File: src/rtl/pong_game_ctrl_if.sv
// Control/status bundle between the pong game sequencer and the rest of the video datapath.
// master: VGA timing, buttons and ball engine side; slave: the game controller.
interface pong_game_ctrl_if #(
    parameter int SCORE_W = 4
);
    logic               vsync;
    logic               start_btn;
    logic               pause_btn;
    logic               miss_left;
    logic               miss_right;
    logic               ball_run;
    logic               ball_load;
    logic               serve_dir;
    logic [SCORE_W-1:0] score_left;
    logic [SCORE_W-1:0] score_right;
    logic               game_over;
    logic               winner;
    logic [2:0]         state;

    modport master (
        output vsync, start_btn, pause_btn, miss_left, miss_right,
        input  ball_run, ball_load, serve_dir, score_left, score_right,
               game_over, winner, state
    );

    modport slave (
        input  vsync, start_btn, pause_btn, miss_left, miss_right,
        output ball_run, ball_load, serve_dir, score_left, score_right,
               game_over, winner, state
    );
endinterface

File: src/rtl/pong_game_ctrl.sv
// Pong game-flow sequencer: serve/play/point/pause/over, scores, ball engine gating.
// Latency: 1 clk from input event to registered outputs; no backpressure, pulses are consumed as they arrive.
module pong_game_ctrl #(
    parameter int SERVE_DELAY_FRAMES = 60,
    parameter int POINT_HOLD_FRAMES  = 30,
    parameter int WIN_SCORE          = 7,
    parameter int SCORE_W            = 4,
    parameter int FRAME_CNT_W        = 8
) (
    input  logic              clk,
    input  logic              reset,
    pong_game_ctrl_if.slave   bus
);
    typedef enum logic [2:0] {
        IDLE  = 3'd0,
        SERVE = 3'd1,
        PLAY  = 3'd2,
        POINT = 3'd3,
        PAUSE = 3'd4,
        OVER  = 3'd5
    } state_e;

    localparam logic [FRAME_CNT_W-1:0] SERVE_LAST = FRAME_CNT_W'(SERVE_DELAY_FRAMES - 1);
    localparam logic [FRAME_CNT_W-1:0] POINT_LAST = FRAME_CNT_W'(POINT_HOLD_FRAMES - 1);
    localparam logic [SCORE_W-1:0]     WIN_VAL    = SCORE_W'(WIN_SCORE);

    state_e                 state_q, state_d;
    logic [SCORE_W-1:0]     score_left_q, score_left_d;
    logic [SCORE_W-1:0]     score_right_q, score_right_d;
    logic [FRAME_CNT_W-1:0] frame_cnt_q, frame_cnt_d;
    logic                   serve_dir_q, serve_dir_d;
    logic                   winner_q, winner_d;
    logic                   run_q, run_d;
    logic                   load_q, load_d;
    logic                   game_over_q, game_over_d;
    logic                   vsync_q, start_q, pause_q;

    logic frame_tick, start_rise, pause_rise;

    assign frame_tick = vsync_q & ~bus.vsync;
    assign start_rise = ~start_q & bus.start_btn;
    assign pause_rise = ~pause_q & bus.pause_btn;

    function automatic logic [SCORE_W-1:0] sat_inc(input logic [SCORE_W-1:0] v);
        return (&v) ? v : v + 1'b1;
    endfunction

    always_comb begin
        state_d       = state_q;
        score_left_d  = score_left_q;
        score_right_d = score_right_q;
        frame_cnt_d   = frame_cnt_q;
        serve_dir_d   = serve_dir_q;
        winner_d      = winner_q;

        case (state_q)
            IDLE: begin
                if (start_rise) begin
                    state_d     = SERVE;
                    frame_cnt_d = '0;
                end
            end
            SERVE: begin
                if (frame_tick) begin
                    if (frame_cnt_q == SERVE_LAST) begin
                        state_d     = PLAY;
                        frame_cnt_d = '0;
                    end else begin
                        frame_cnt_d = frame_cnt_q + 1'b1;
                    end
                end
            end
            PLAY: begin
                // A simultaneous miss on both sides is a let: re-serve, nobody scores.
                if (bus.miss_left && bus.miss_right) begin
                    state_d     = SERVE;
                    frame_cnt_d = '0;
                end else if (bus.miss_left) begin
                    score_right_d = sat_inc(score_right_q);
                    serve_dir_d   = 1'b0;
                    state_d       = POINT;
                end else if (bus.miss_right) begin
                    score_left_d = sat_inc(score_left_q);
                    serve_dir_d  = 1'b1;
                    state_d      = POINT;
                end else if (pause_rise) begin
                    state_d = PAUSE;
                end
            end
            POINT: begin
                if (frame_tick) begin
                    if (frame_cnt_q == POINT_LAST) begin
                        frame_cnt_d = '0;
                        if (score_left_q == WIN_VAL) begin
                            state_d  = OVER;
                            winner_d = 1'b0;
                        end else if (score_right_q == WIN_VAL) begin
                            state_d  = OVER;
                            winner_d = 1'b1;
                        end else begin
                            state_d = SERVE;
                        end
                    end else begin
                        frame_cnt_d = frame_cnt_q + 1'b1;
                    end
                end
            end
            PAUSE: begin
                if (pause_rise) state_d = PLAY;
            end
            OVER: begin
                if (start_rise) begin
                    score_left_d  = '0;
                    score_right_d = '0;
                    serve_dir_d   = 1'b1;
                    frame_cnt_d   = '0;
                    state_d       = SERVE;
                end
            end
            default: state_d = IDLE;
        endcase

        // Outputs are decoded from the next state so they register alongside it.
        run_d       = (state_d == PLAY);
        load_d      = (state_d == IDLE) || (state_d == SERVE) || (state_d == OVER);
        game_over_d = (state_d == OVER);
    end

    always_ff @(posedge clk) begin
        if (reset) begin
            state_q       <= IDLE;
            score_left_q  <= '0;
            score_right_q <= '0;
            frame_cnt_q   <= '0;
            serve_dir_q   <= 1'b1;
            winner_q      <= 1'b0;
            run_q         <= 1'b0;
            load_q        <= 1'b1;
            game_over_q   <= 1'b0;
            vsync_q       <= 1'b1;
            start_q       <= 1'b1;
            pause_q       <= 1'b1;
        end else begin
            state_q       <= state_d;
            score_left_q  <= score_left_d;
            score_right_q <= score_right_d;
            frame_cnt_q   <= frame_cnt_d;
            serve_dir_q   <= serve_dir_d;
            winner_q      <= winner_d;
            run_q         <= run_d;
            load_q        <= load_d;
            game_over_q   <= game_over_d;
            vsync_q       <= bus.vsync;
            start_q       <= bus.start_btn;
            pause_q       <= bus.pause_btn;
        end
    end

    assign bus.state       = state_q;
    assign bus.score_left  = score_left_q;
    assign bus.score_right = score_right_q;
    assign bus.serve_dir   = serve_dir_q;
    assign bus.winner      = winner_q;
    assign bus.ball_run    = run_q;
    assign bus.ball_load   = load_q;
    assign bus.game_over   = game_over_q;
endmodule

File: src/flat_wrapper.sv
// flat-port wrapper written by rule: the top's interface ports become plain ports
module pong_game_ctrl_flat 
#(
    parameter int SERVE_DELAY_FRAMES = 60,
    parameter int POINT_HOLD_FRAMES  = 30,
    parameter int WIN_SCORE          = 7,
    parameter int SCORE_W            = 4,
    parameter int FRAME_CNT_W        = 8
)
  (clk, reset, bus_vsync, bus_start_btn, bus_pause_btn, bus_miss_left, bus_miss_right, bus_ball_run, bus_ball_load, bus_serve_dir, bus_score_left, bus_score_right, bus_game_over, bus_winner, bus_state);
  pong_game_ctrl_if #(.SCORE_W(SCORE_W)) bus_i ();
  input  logic clk;
  input  logic reset;
  input wire logic [$bits(bus_i.vsync)-1:0] bus_vsync;
  input wire logic [$bits(bus_i.start_btn)-1:0] bus_start_btn;
  input wire logic [$bits(bus_i.pause_btn)-1:0] bus_pause_btn;
  input wire logic [$bits(bus_i.miss_left)-1:0] bus_miss_left;
  input wire logic [$bits(bus_i.miss_right)-1:0] bus_miss_right;
  output wire logic [$bits(bus_i.ball_run)-1:0] bus_ball_run;
  output wire logic [$bits(bus_i.ball_load)-1:0] bus_ball_load;
  output wire logic [$bits(bus_i.serve_dir)-1:0] bus_serve_dir;
  output wire logic [$bits(bus_i.score_left)-1:0] bus_score_left;
  output wire logic [$bits(bus_i.score_right)-1:0] bus_score_right;
  output wire logic [$bits(bus_i.game_over)-1:0] bus_game_over;
  output wire logic [$bits(bus_i.winner)-1:0] bus_winner;
  output wire logic [$bits(bus_i.state)-1:0] bus_state;
  assign bus_i.vsync = bus_vsync;
  assign bus_i.start_btn = bus_start_btn;
  assign bus_i.pause_btn = bus_pause_btn;
  assign bus_i.miss_left = bus_miss_left;
  assign bus_i.miss_right = bus_miss_right;
  assign bus_ball_run = bus_i.ball_run;
  assign bus_ball_load = bus_i.ball_load;
  assign bus_serve_dir = bus_i.serve_dir;
  assign bus_score_left = bus_i.score_left;
  assign bus_score_right = bus_i.score_right;
  assign bus_game_over = bus_i.game_over;
  assign bus_winner = bus_i.winner;
  assign bus_state = bus_i.state;
  pong_game_ctrl #(.SERVE_DELAY_FRAMES(SERVE_DELAY_FRAMES), .POINT_HOLD_FRAMES(POINT_HOLD_FRAMES), .WIN_SCORE(WIN_SCORE), .SCORE_W(SCORE_W), .FRAME_CNT_W(FRAME_CNT_W)) u_core (.clk(clk), .reset(reset), .bus(bus_i));
endmodule
File: config.mk
export PLATFORM = asap7
export DESIGN_NAME = pong_game_ctrl_flat
export DESIGN_NICKNAME = d
export VERILOG_FILES = /design/src/rtl/pong_game_ctrl_if.sv /design/src/rtl/pong_game_ctrl.sv /design/src/flat_wrapper.sv
export SDC_FILE = /design/constraint.sdc
export NUM_CORES = 1
export LEC_CHECK = 0
export BUFFER_PORTS_ARGS = -buffer_cell BUFx2_ASAP7_75t_R
export CAP_MARGIN = 5
export CELL_PAD_IN_SITES_DETAIL_PLACEMENT = 0
export CELL_PAD_IN_SITES_GLOBAL_PLACEMENT = 1
export CORE_MARGIN = 0.75
export CORE_UTILIZATION = 49
export CORNER = WC
export DETAILED_ROUTE_END_ITERATION = 16
export PLACE_DENSITY_LB_ADDON = 0.1
export SLEW_MARGIN = 40
export SYNTH_ARGS = -nofsm -noshare
export SYNTH_HDL_FRONTEND = slang
export SYNTH_SLANG_ARGS = --single-unit
File: constraint.sdc
# times in ps, capacitances in fF
create_clock -name clk -period 970 [get_ports clk]
set_input_delay 48.5 -clock clk [delete_from_list [all_inputs] [get_ports clk]]
set_output_delay 48.5 -clock clk [all_outputs]
set_load 2 [all_outputs]
==> flow_metrics.tcl, run 1 <==
set metrics [dict create \
    status "complete, no violations" \
    antenna-diode-count 0 \
    holdPathEnd "u_core.vsync_q$_SDFF_PP1_" \
    synth_top_area_share_pct 31.1 \
    initial_core_util_pct 50.6 \
    crit_fanout 10 \
    hp-start "bus_vsync" \
    synthDistinctLibCells 41 \
    r2r_slack_ps 517 \
    fin_nets 233 \
    path_class "reg2reg" \
    layout_min_cycle_time_ps 453 \
    ant_nets 0 \
    power_mw 0.0448 \
    overflow 0 \
    rsz0062_at_grt "no" \
    syn_nets 218 \
    routed_wl_um 462 \
    finClkSkew_ps 10.6 \
    holdPathStages 3 \
    routed-via-count 1923 \
    syn_inst 211 \
    drcViolationCount 0 \
    rows 26 \
    cts-root-buf "BUFx2" \
    place_ws_ps 527 \
    grt_pass1_vias 1767 \
    layout_common_cells "INVx1, BUFx2, DFFHQNx1" \
    post-dp-hpwl_um 352 \
    grt_pass1_wl_um 772 \
    cts-buffers-inserted 3 \
    synth-main-ff-cell "DFFHQNx1" \
    ys_warn_count 1 \
    drtIter0Drc 38 \
    cts_resized 0 \
    synth_seq_area_share_pct 31.1 \
    postSynth.asyncResetShare_pct 0 \
    die-area_um2 75.5 \
    hold_viol 0 \
    syn_area_um2 25.3 \
    r2r_start "u_core.bus.state[1]$_SDFF_PP0_" \
    power_per_cell_area_nw_per_um2 1630 \
    drive_gt1_share_pct 31.6 \
    max_slew_margin_pct 47.2 \
    r2r_end "u_core.frame_cnt_q[7]$_SDFFE_PP0P_" \
    drt_first_pass_iters 4 \
    cts_tree "done" \
    die_h_um 8.69 \
    coreArea_um2 50.0 \
    setup_viol 0 \
    finalSetupTns_ps 0 \
    nFillCells 263 \
    design_area_um2 27.4 \
    synth_top_cell_by_area "DFFHQNx1" \
    drv_cap 0 \
    io_buffers 22 \
    clk_latency_ps 78 \
    gp_congestion 0.543 \
    synth-seq-cells 27 \
    critPathArrivalTime_ps 518 \
    maxSlewViolCount 0 \
    grt_max_degree 24 \
    synth.avg_cell_area_um2 0.120 \
    fin_cells 277 \
    area_growth_pct 8.35 \
    tightestPinTransition_ps 169 \
    post_drt_wl_per_cell_um 1.67 \
    track_usage_pct 7.73 \
    via_per_inst 6.94 \
    worst_setup_path_end_kind "flip-flop" \
    htree_levels 1 \
    place_area_um2 26.8 \
    cp.required_ps 1035 \
    dp_cells 270 \
    cp-start-kind "flip-flop" \
    p_leak_nw 354 \
    ios 23 \
    cts_buffer_depth 2 \
    yosys-top-cells-area "DFFHQNx1, AND3x1, INVx1" \
    clk_pin_slew_ps 75 \
    cts.sinks 27 \
    fmax_mhz 2210 \
    fin_ws_ps 517 \
    finalCritPeriodShare_pct 46.7 \
    hp-class "in2reg" \
    rr_worst_depth 5 \
    fp.dieW_um 8.69 \
    max-vdd-ir-drop_mv 0.773 \
]
[synthesized netlist by cell type, types with 2 or more instances]
master	n
INVx1	29
DFFHQNx1	27
AND3x1	23
AO21x1	13
OR3x1	13
NOR2x1	12
AND2x2	10
BUFx2	8
NAND2x1	7
OA211x2	6
OR4x1	6
AO221x1	5
AO32x1	5
OR2x2	5
BUFx6f	4
OA21x2	3
AND4x1	2
AND5x1	2
AOI211x1	2
AOI21x1	2
BUFx4f	2
INVx2	2
NOR3x1	2
OA222x2	2
OA22x2	2
OAI21x1	2
[cells by family after synthesis]
family / count (synthesis) / share of synthesized area (%)
AO/OA/AOI/OAI: 49 / 23.8
flip-flops: 27 / 31.1
AND/OR/NAND/NOR: 87 / 32.1
buffers and inverters: 48 / 13.0
[per-layer routing]
layer	vias to the layer above	track usage [%]	wire, um
M5	0	1.59	10
M4	16	2.38	39
M2	989	16.7	175
M7	-	0	0
M6	0	0	0
M1	779	-	-
M3	139	16.5	238
[where the power goes]
group / total [mW] / switching [mW] / internal (mW)
clock network: 0.0137 / 0.00782 / 0.00592
registers: 0.0264 / 0.000310 / 0.0260
logic: 0.00472 / 0.00257 / 0.00187
total: 0.0448 / 0.0107 / 0.0338
[how the worst max path moves through the flow]
stage / start / endpoint / slack (ps) / depth (start not counted)
after floorplan: u_core.frame_cnt_q[5]$_SDFFE_PP0P_ / u_core.frame_cnt_q[7]$_SDFFE_PP0P_ / 574 / 5
after global placement: u_core.bus.state[1]$_SDFF_PP0_ / u_core.frame_cnt_q[7]$_SDFFE_PP0P_ / 534 / 5
after detailed placement: u_core.bus.state[1]$_SDFF_PP0_ / u_core.frame_cnt_q[7]$_SDFFE_PP0P_ / 527 / 5
after CTS: u_core.bus.state[1]$_SDFF_PP0_ / u_core.frame_cnt_q[7]$_SDFFE_PP0P_ / 521 / 5
after global routing: u_core.bus.state[1]$_SDFF_PP0_ / u_core.frame_cnt_q[7]$_SDFFE_PP0P_ / 507 / 5
final: u_core.bus.state[1]$_SDFF_PP0_ / u_core.frame_cnt_q[7]$_SDFFE_PP0P_ / 517 / 5
[per-stage QoR]
stage	hold WS, ps	util (%)
floorplan	65.5	-
CTS	0.368	54.7
global route	16.6	54.8
finish	20.1	54.8
detailed placement	93.5	53.5
global placement	92.6	53.5
[registers in the layout, indices dropped and copies added, names as in the netlist, 3 cells and up]
| register | flops |
|---|---|
| u_core.bus.score_left | 4 |
| u_core.bus.score_right | 4 |
| u_core.bus.state | 3 |
| u_core.frame_cnt_q | 8 |
[critical path: stages, from the launching register on]
cell and delay, ps:
DFFHQNx1 162, INVx8 31, OR4x2 82, OA31x2 74, NOR2x2 35, AO221x2 54
[area by class of cell]
type / instances / area (um^2) / area share, %
Timing Repair Buffer: 25 / 1.82 / 6.65
Clock buffer: 4 / 0.423 / 1.54
Inverter: 33 / 1.63 / 5.95
Sequential cell: 27 / 7.87 / 28.7
Tap cell: 52 / 1.52 / 5.53
Multi-Input combinational cell: 136 / 14.2 / 51.6
[repair_timing]
item                                    4_1_cts  5_1_grt
setup buffers                                 0        0
endpoints found under the setup margin        0        0
endpoints found under the hold margin         2        1
hold buffers                                  2        1
(Power assumes the default switching activity.)
==> run 2, diff against run 1 <==
--- a/config.mk
+++ b/config.mk
@@ -5,12 +5,13 @@
 export SDC_FILE = /design/constraint.sdc
 export NUM_CORES = 1
 export LEC_CHECK = 0
+export ABC_AREA = 1
 export BUFFER_PORTS_ARGS = -buffer_cell BUFx2_ASAP7_75t_R
 export CAP_MARGIN = 5
 export CELL_PAD_IN_SITES_DETAIL_PLACEMENT = 0
 export CELL_PAD_IN_SITES_GLOBAL_PLACEMENT = 1
 export CORE_MARGIN = 0.75
-export CORE_UTILIZATION = 49
+export CORE_UTILIZATION = 43
 export CORNER = WC
 export DETAILED_ROUTE_END_ITERATION = 16
 export PLACE_DENSITY_LB_ADDON = 0.1
==> constraint.sdc (replaced) <==
# times in ps, capacitances in fF
create_clock -name clk -period 390 [get_ports clk]
set_input_delay 19.5 -clock clk [delete_from_list [all_inputs] [get_ports clk]]
set_output_delay 19.5 -clock clk [all_outputs]
set_load 2 [all_outputs]
==> run 2 against run 1 <==
- via count increased by 4.6%
- global-route usage decreased by 1.2 points
- clock-buffer cell count unchanged
- design area increased by 32%
- clock skew decreased by 2.7 ps
- area after synthesis up 20%
- register-to-register slack got worse by 500 ps
- die area grew 30%
- clock power grew to 2.6 times the previous value
- total power increased to 3.2 times the previous value
- critical path type unchanged
==> flow_metrics.tcl, run 2 <==
set metrics [dict create \
    status "complete, no violations" \
    maxSlewViolCount 0 \
    drt_first_pass_iters 2 \
    m4WireLength_um 22 \
    synthDistinctLibCells 29 \
    drcViolationCount 0 \
    rr_worst_depth 9 \
    drv_cap 0 \
    initial_core_util_pct 45.0 \
    routed_wl_um 511 \
    cts.sinks 27 \
    yosys-top-cells-area "DFFHQNx1, NAND3x1, NAND2x1" \
    layout_min_cycle_time_ps 376 \
    largest-register "u_core.frame_cnt_q" \
    synth-seq-cells 27 \
    grt_max_degree 16 \
    grt.m2_usage_pct 16.3 \
    track_usage_pct 6.57 \
    busiest_layer "M2" \
    max-vdd-ir-drop_mv 1.41 \
    p_int_mw 0.0953 \
    post-dp-hpwl_um 397 \
    finClkSkew_ps 7.94 \
    power_mw 0.143 \
    ys_warn_count 1 \
    wl_m3_um 234 \
    synth.avg_cell_area_um2 0.128 \
    synth.most_common_cell "NAND2x1" \
    area_growth_pct 18.4 \
    cts-root-buf "BUFx2" \
    overflow 0 \
    ant_nets 0 \
    die-area_um2 98.4 \
    cts-buffers-inserted 3 \
    fp.dieW_um 9.92 \
    fmax_mhz 2660 \
    grt_pass1_vias 1856 \
    drive_gt1_share_pct 35.7 \
    final_common_cell "BUFx2" \
    coreArea_um2 67.8 \
    finalCritPeriodShare_pct 96.5 \
    swShare_pct 32.8 \
    gp_congestion 0.557 \
    power.share.clock_pct 25.3 \
    cp-start-kind "flip-flop" \
    die_h_um 9.92 \
    setup_viol 0 \
    critPathArrivalTime_ps 436 \
    htree_levels 1 \
    cts_buffer_depth 2 \
    syn_inst 238 \
    hold_viol 0 \
    drtIter0Drc 12 \
    tightestPinTransition_ps 110 \
    io_buffers 22 \
    synth-main-ff-cell "DFFHQNx1" \
    synth_top_cell_by_area "DFFHQNx1" \
    ios 23 \
    via_per_inst 5.73 \
    path_class "reg2reg" \
    combPwrFrac_pct 27.5 \
    rows 30 \
    grt_pass1_wl_um 840 \
    ys_top_cells_by_count "NAND2x1, INVx1, DFFHQNx1, NOR2x1, AOI21x1" \
    antenna-diode-count 0 \
    power_per_cell_area_nw_per_um2 3950 \
    syn_nets 245 \
    cts_tree "done" \
    clk_latency_ps 79 \
    layout_common_cells "BUFx2, NAND2x1, INVx1" \
    cp.required_ps 450 \
    worst_setup_path_end_kind "flip-flop" \
    synth_top_area_share_pct 25.8 \
    hp-class "in2reg" \
    p_switching_mw 0.0467 \
    m2_length_um 241 \
    p_leak_nw 471 \
    crit_fanout 6 \
    syn_area_um2 30.5 \
    largest_reg_flops 8 \
    gr-usage-m3_pct 12.1 \
    holdPathStages 3 \
    post_drt_wl_per_cell_um 1.46 \
    grtUsagem4_pct 1.65 \
    postSynth.asyncResetShare_pct 0 \
    fin_nets 299 \
    whs_ps 2.37 \
    max_slew_margin_pct 65.7 \
    seq_power_share_pct 47.3 \
    synth_seq_area_share_pct 25.8 \
    nFillCells 403 \
    clk_pin_slew_ps 78 \
    routed-via-count 2012 \
]
## run 2: layer usage
metal  share of wire, %  vias up
M1                    -      854
M2                   47     1097
M3                   46       46
M4                  4.3       15
M5                  2.5        0
M6                    0        0
M7                    0        -
## run 2: cell type report
cell class | instances | area, um^2 | share of cell area [%]
clock buffer | 4 | 0.423 | 1.17
inverter | 37 | 1.92 | 5.33
multi-input combinational | 168 | 19.8 | 54.7
sequential | 27 | 7.87 | 21.8
tap | 60 | 1.75 | 4.85
timing repair buffer | 55 | 4.37 | 12.1
## run 2: cell families (layout without fill, tap and decap cells)
kind of cell	Yosys count	in the layout	synth area share, %
buffers and inverters	44	96	10.5
flip-flops	27	27	25.8
AO/OA/AOI/OAI	50	50	19.0
XOR/XNOR	7	7	3.68
AND/OR/NAND/NOR	110	111	41.0
## run 2: critical path, cell delays in order, from the launching register on
cell and delay [ps]:
DFFHQNx1 96, BUFx6f 39, INVx8 13, NOR2x1 36, NAND3x2 27, BUFx3 34, NAND3x2 34, BUFx3 42
NAND2x1 17, AOI21x1 17
## run 2: final timing paths
path / startpoint / to / slack, ps
setup / recovery: u_core.bus.state[2]$_SDFF_PP0_ / u_core.frame_cnt_q[5]$_SDFFE_PP0P_ / 14
hold / removal: reset / u_core.frame_cnt_q[6]$_SDFFE_PP0P_ / 2
setup reg to reg: u_core.bus.state[2]$_SDFF_PP0_ / u_core.frame_cnt_q[5]$_SDFFE_PP0P_ / 14
hold reg to reg: u_core.bus.winner$_SDFFE_PP0P_ / u_core.bus.winner$_SDFFE_PP0P_ / 101
## run 2: power by group through the flow
stage | clock network, mW | logic, mW | registers, mW
after floorplan | 0 | 0.0301 | 0.0702
after global placement | 0 | 0.0350 | 0.0700
after detailed placement | 0 | 0.0350 | 0.0700
after CTS | 0.0364 | 0.0362 | 0.0674
after global routing | 0.0381 | 0.0411 | 0.0676
final | 0.0360 | 0.0391 | 0.0674
## run 2: repair_timing
item                                    in CTS  in global routing
hold endpoints to repair                    10                  0
setup buffers                                0                  9
gates resized for setup                      0                  6
endpoints found under the setup margin       0                 12
hold buffers                                 9                  0
## run 2: stage by stage
step	TNS [ps]	cell area [um^2]	util [%]	setup WS (ps)	std cells
global route	-0.910	36.1	53.2	-0.910	351
finish	0	36.1	53.2	13.5	351
floorplan	0	30.5	-	5.52	238
global placement	0	33.9	50.0	17.1	328
detailed placement	0	33.9	50.0	17.4	328
CTS	0	35.0	51.6	4.16	341
==> run 3, diff against run 2 <==
--- a/config.mk
+++ b/config.mk
@@ -7,14 +7,14 @@
 export LEC_CHECK = 0
 export ABC_AREA = 1
 export BUFFER_PORTS_ARGS = -buffer_cell BUFx2_ASAP7_75t_R
-export CAP_MARGIN = 5
+export CAP_MARGIN = 10
 export CELL_PAD_IN_SITES_DETAIL_PLACEMENT = 0
 export CELL_PAD_IN_SITES_GLOBAL_PLACEMENT = 1
 export CORE_MARGIN = 0.75
 export CORE_UTILIZATION = 43
 export CORNER = WC
 export DETAILED_ROUTE_END_ITERATION = 16
-export PLACE_DENSITY_LB_ADDON = 0.1
+export PLACE_DENSITY_LB_ADDON = 0.05
 export SLEW_MARGIN = 40
 export SYNTH_ARGS = -nofsm -noshare
 export SYNTH_HDL_FRONTEND = slang
==> constraint.sdc (replaced) <==
# times in ps, capacitances in fF
create_clock -name clk -period 390 [get_ports clk]
set_input_delay 78 -clock clk [delete_from_list [all_inputs] [get_ports clk]]
set_output_delay 78 -clock clk [all_outputs]
set_load 2 [all_outputs]
==> run 3 against run 2 <==
- fmax is 1.9% higher
- non-clock buffer count is 14 lower
- design area is 3.7% lower
- global-route usage is 0.11 points lower
- core utilization decreased by 2.0 points
- critical endpoint is now u_core.bus.score_left[3]$_SDFFE_PP0P_
==> flow_metrics.tcl, run 3 (synthesis gave the netlist of run 2 again) <==
set metrics [dict create \
    post_drt_wl_per_cell_um 1.47 \
    worst_setup_path_end_kind "flip-flop" \
    drt_first_pass_iters 2 \
    cts-buffers-inserted 3 \
    fin_nets 285 \
    cts_tree "done" \
    p_switching_mw 0.0447 \
    htree_levels 1 \
    fmax_mhz 2710 \
    fin_ws_ps 20.4 \
    gp_congestion 0.529 \
    m4WireLength_um 28 \
    largest-register "u_core.frame_cnt_q" \
    cpLargestDelayFamily "simple AND/OR/NAND/NOR gates" \
    finalCritPeriodShare_pct 94.8 \
    cts-root-buf "BUFx2" \
    clk_pin_slew_ps 74 \
    grt_pass1_wl_um 818 \
    slowest_delay_ps 96 \
    m2_length_um 224 \
    post-dp-hpwl_um 400 \
    hold_viol 0 \
    io_buffers 22 \
    final_common_cell "BUFx2" \
    fin_cells 337 \
    layout_common_cells "BUFx2, NAND2x1, INVx1" \
    status "complete, no violations" \
    drv_cap 0 \
    fp.dieW_um 9.92 \
    tightestPinTransition_ps 110 \
    p_leak_nw 447 \
    grt_pass1_vias 1844 \
    track_usage_pct 6.46 \
    swShare_pct 32.2 \
    combPwrFrac_pct 26.5 \
    p_int_mw 0.0937 \
    place_ws_ps 15.7 \
    drcViolationCount 0 \
    power_per_cell_area_nw_per_um2 3990 \
    design_area_um2 34.8 \
    r2r_slack_ps 20 \
    largest_reg_flops 8 \
    cts.sinks 27 \
    cp.required_ps 446 \
    die_h_um 9.92 \
    finalSetupTns_ps 0 \
    grt_max_degree 16 \
    ios 23 \
    max_slew_margin_pct 65.6 \
    path_cells "BUFx6f -> INVx8 -> NAND3x2 -> NOR2x1 -> AO21x2 -> NAND2x2 -> NAND2x1 -> AOI21x1" \
    power_mw 0.139 \
    overflow 0 \
    place_area_um2 34.1 \
    routed_wl_um 495 \
    drtIter0Drc 19 \
    antenna-diode-count 0 \
    clk_latency_ps 78 \
    dp_cells 331 \
    routed-via-count 1933 \
    rsz0062_at_grt "no" \
    wl_m3_um 229 \
    slowest_stage "DFFHQNx1" \
    final_util_pct 51.3 \
    cp-start-kind "flip-flop" \
    seq_power_share_pct 48.5 \
    die-area_um2 98.4 \
    area_growth_pct 14.1 \
    via_per_inst 5.74 \
    initial_core_util_pct 45.0 \
    cp.buffers_inverters 2 \
    max-vdd-ir-drop_mv 1.31 \
    drive_gt1_share_pct 31.8 \
    whs_ps 25.0 \
    power.share.clock_pct 25.0 \
    ant_nets 0 \
    finClkSkew_ps 8.27 \
    critPathArrivalTime_ps 426 \
    layout_min_cycle_time_ps 370 \
    hp-class "in2reg" \
    setup_viol 0 \
    rows 30 \
    maxSlewViolCount 0 \
    path_class "reg2reg" \
    coreArea_um2 67.8 \
    cts_buffer_depth 2 \
    crit_fanout 6 \
]
run 3: cell types whose count changed in the layout (fill, tap and decap cells not counted), sizes merged:
cell	previous run	this run
BUF	59	45
run 3: what timing repair did:
action                                  CTS  global route
setup buffers                             0             1
hold endpoints to repair                  0             0
endpoints found under the setup margin    0             8
resized for setup                         0             3
hold buffers                              0             0
run 3: path summary, 6_finish.rpt:
path                                          start                                     to  cells after the start
setup / recovery     u_core.bus.state[1]$_SDFF_PP0_  u_core.bus.score_left[3]$_SDFFE_PP0P_                      8
hold reg to reg   u_core.bus.serve_dir$_SDFFE_PP1P_      u_core.bus.serve_dir$_SDFFE_PP1P_                      1
hold / removal                        bus_pause_btn              u_core.pause_q$_SDFF_PP1_                      2
setup reg to reg     u_core.bus.state[1]$_SDFF_PP0_  u_core.bus.score_left[3]$_SDFFE_PP0P_                      8
run 3: worst reg2reg max path, stage by stage (launching register included):
cell      delay [ps]
DFFHQNx1          96
BUFx6f            38
INVx8             17
NAND3x2           26
NOR2x1            28
AO21x2            64
NAND2x2           41
NAND2x1           21
AOI21x1           19
run 3: power groups by stage:
stage / Combinational (mW) / Clock (mW) / Sequential [mW]
5_1_grt: 0.0387 / 0.0380 / 0.0676
3_3_place_gp: 0.0357 / 0 / 0.0700
3_5_place_dp: 0.0355 / 0 / 0.0700
6_report: 0.0368 / 0.0347 / 0.0673
4_1_cts: 0.0356 / 0.0362 / 0.0674
2_1_floorplan: 0.0301 / 0 / 0.0702
run 3: metal layers:
metal / vias to the layer above / track usage (%) / part of all wire (%)
M5: 0 / 1.90 / 2.4
M1: 827 / - / -
M7: - / 0 / 0
M3: 66 / 12.3 / 46
M4: 16 / 1.53 / 5.7
M6: 0 / 0 / 0
M2: 1024 / 15.6 / 45
run 3: cell type report:
class	instances	area (um^2)
Clock buffer	4	0.423
Fill cell	384	33.0
Inverter	37	1.94
Multi-Input combinational cell	168	19.6
Sequential cell	27	7.87
Tap cell	60	1.75
Timing Repair Buffer	41	3.22
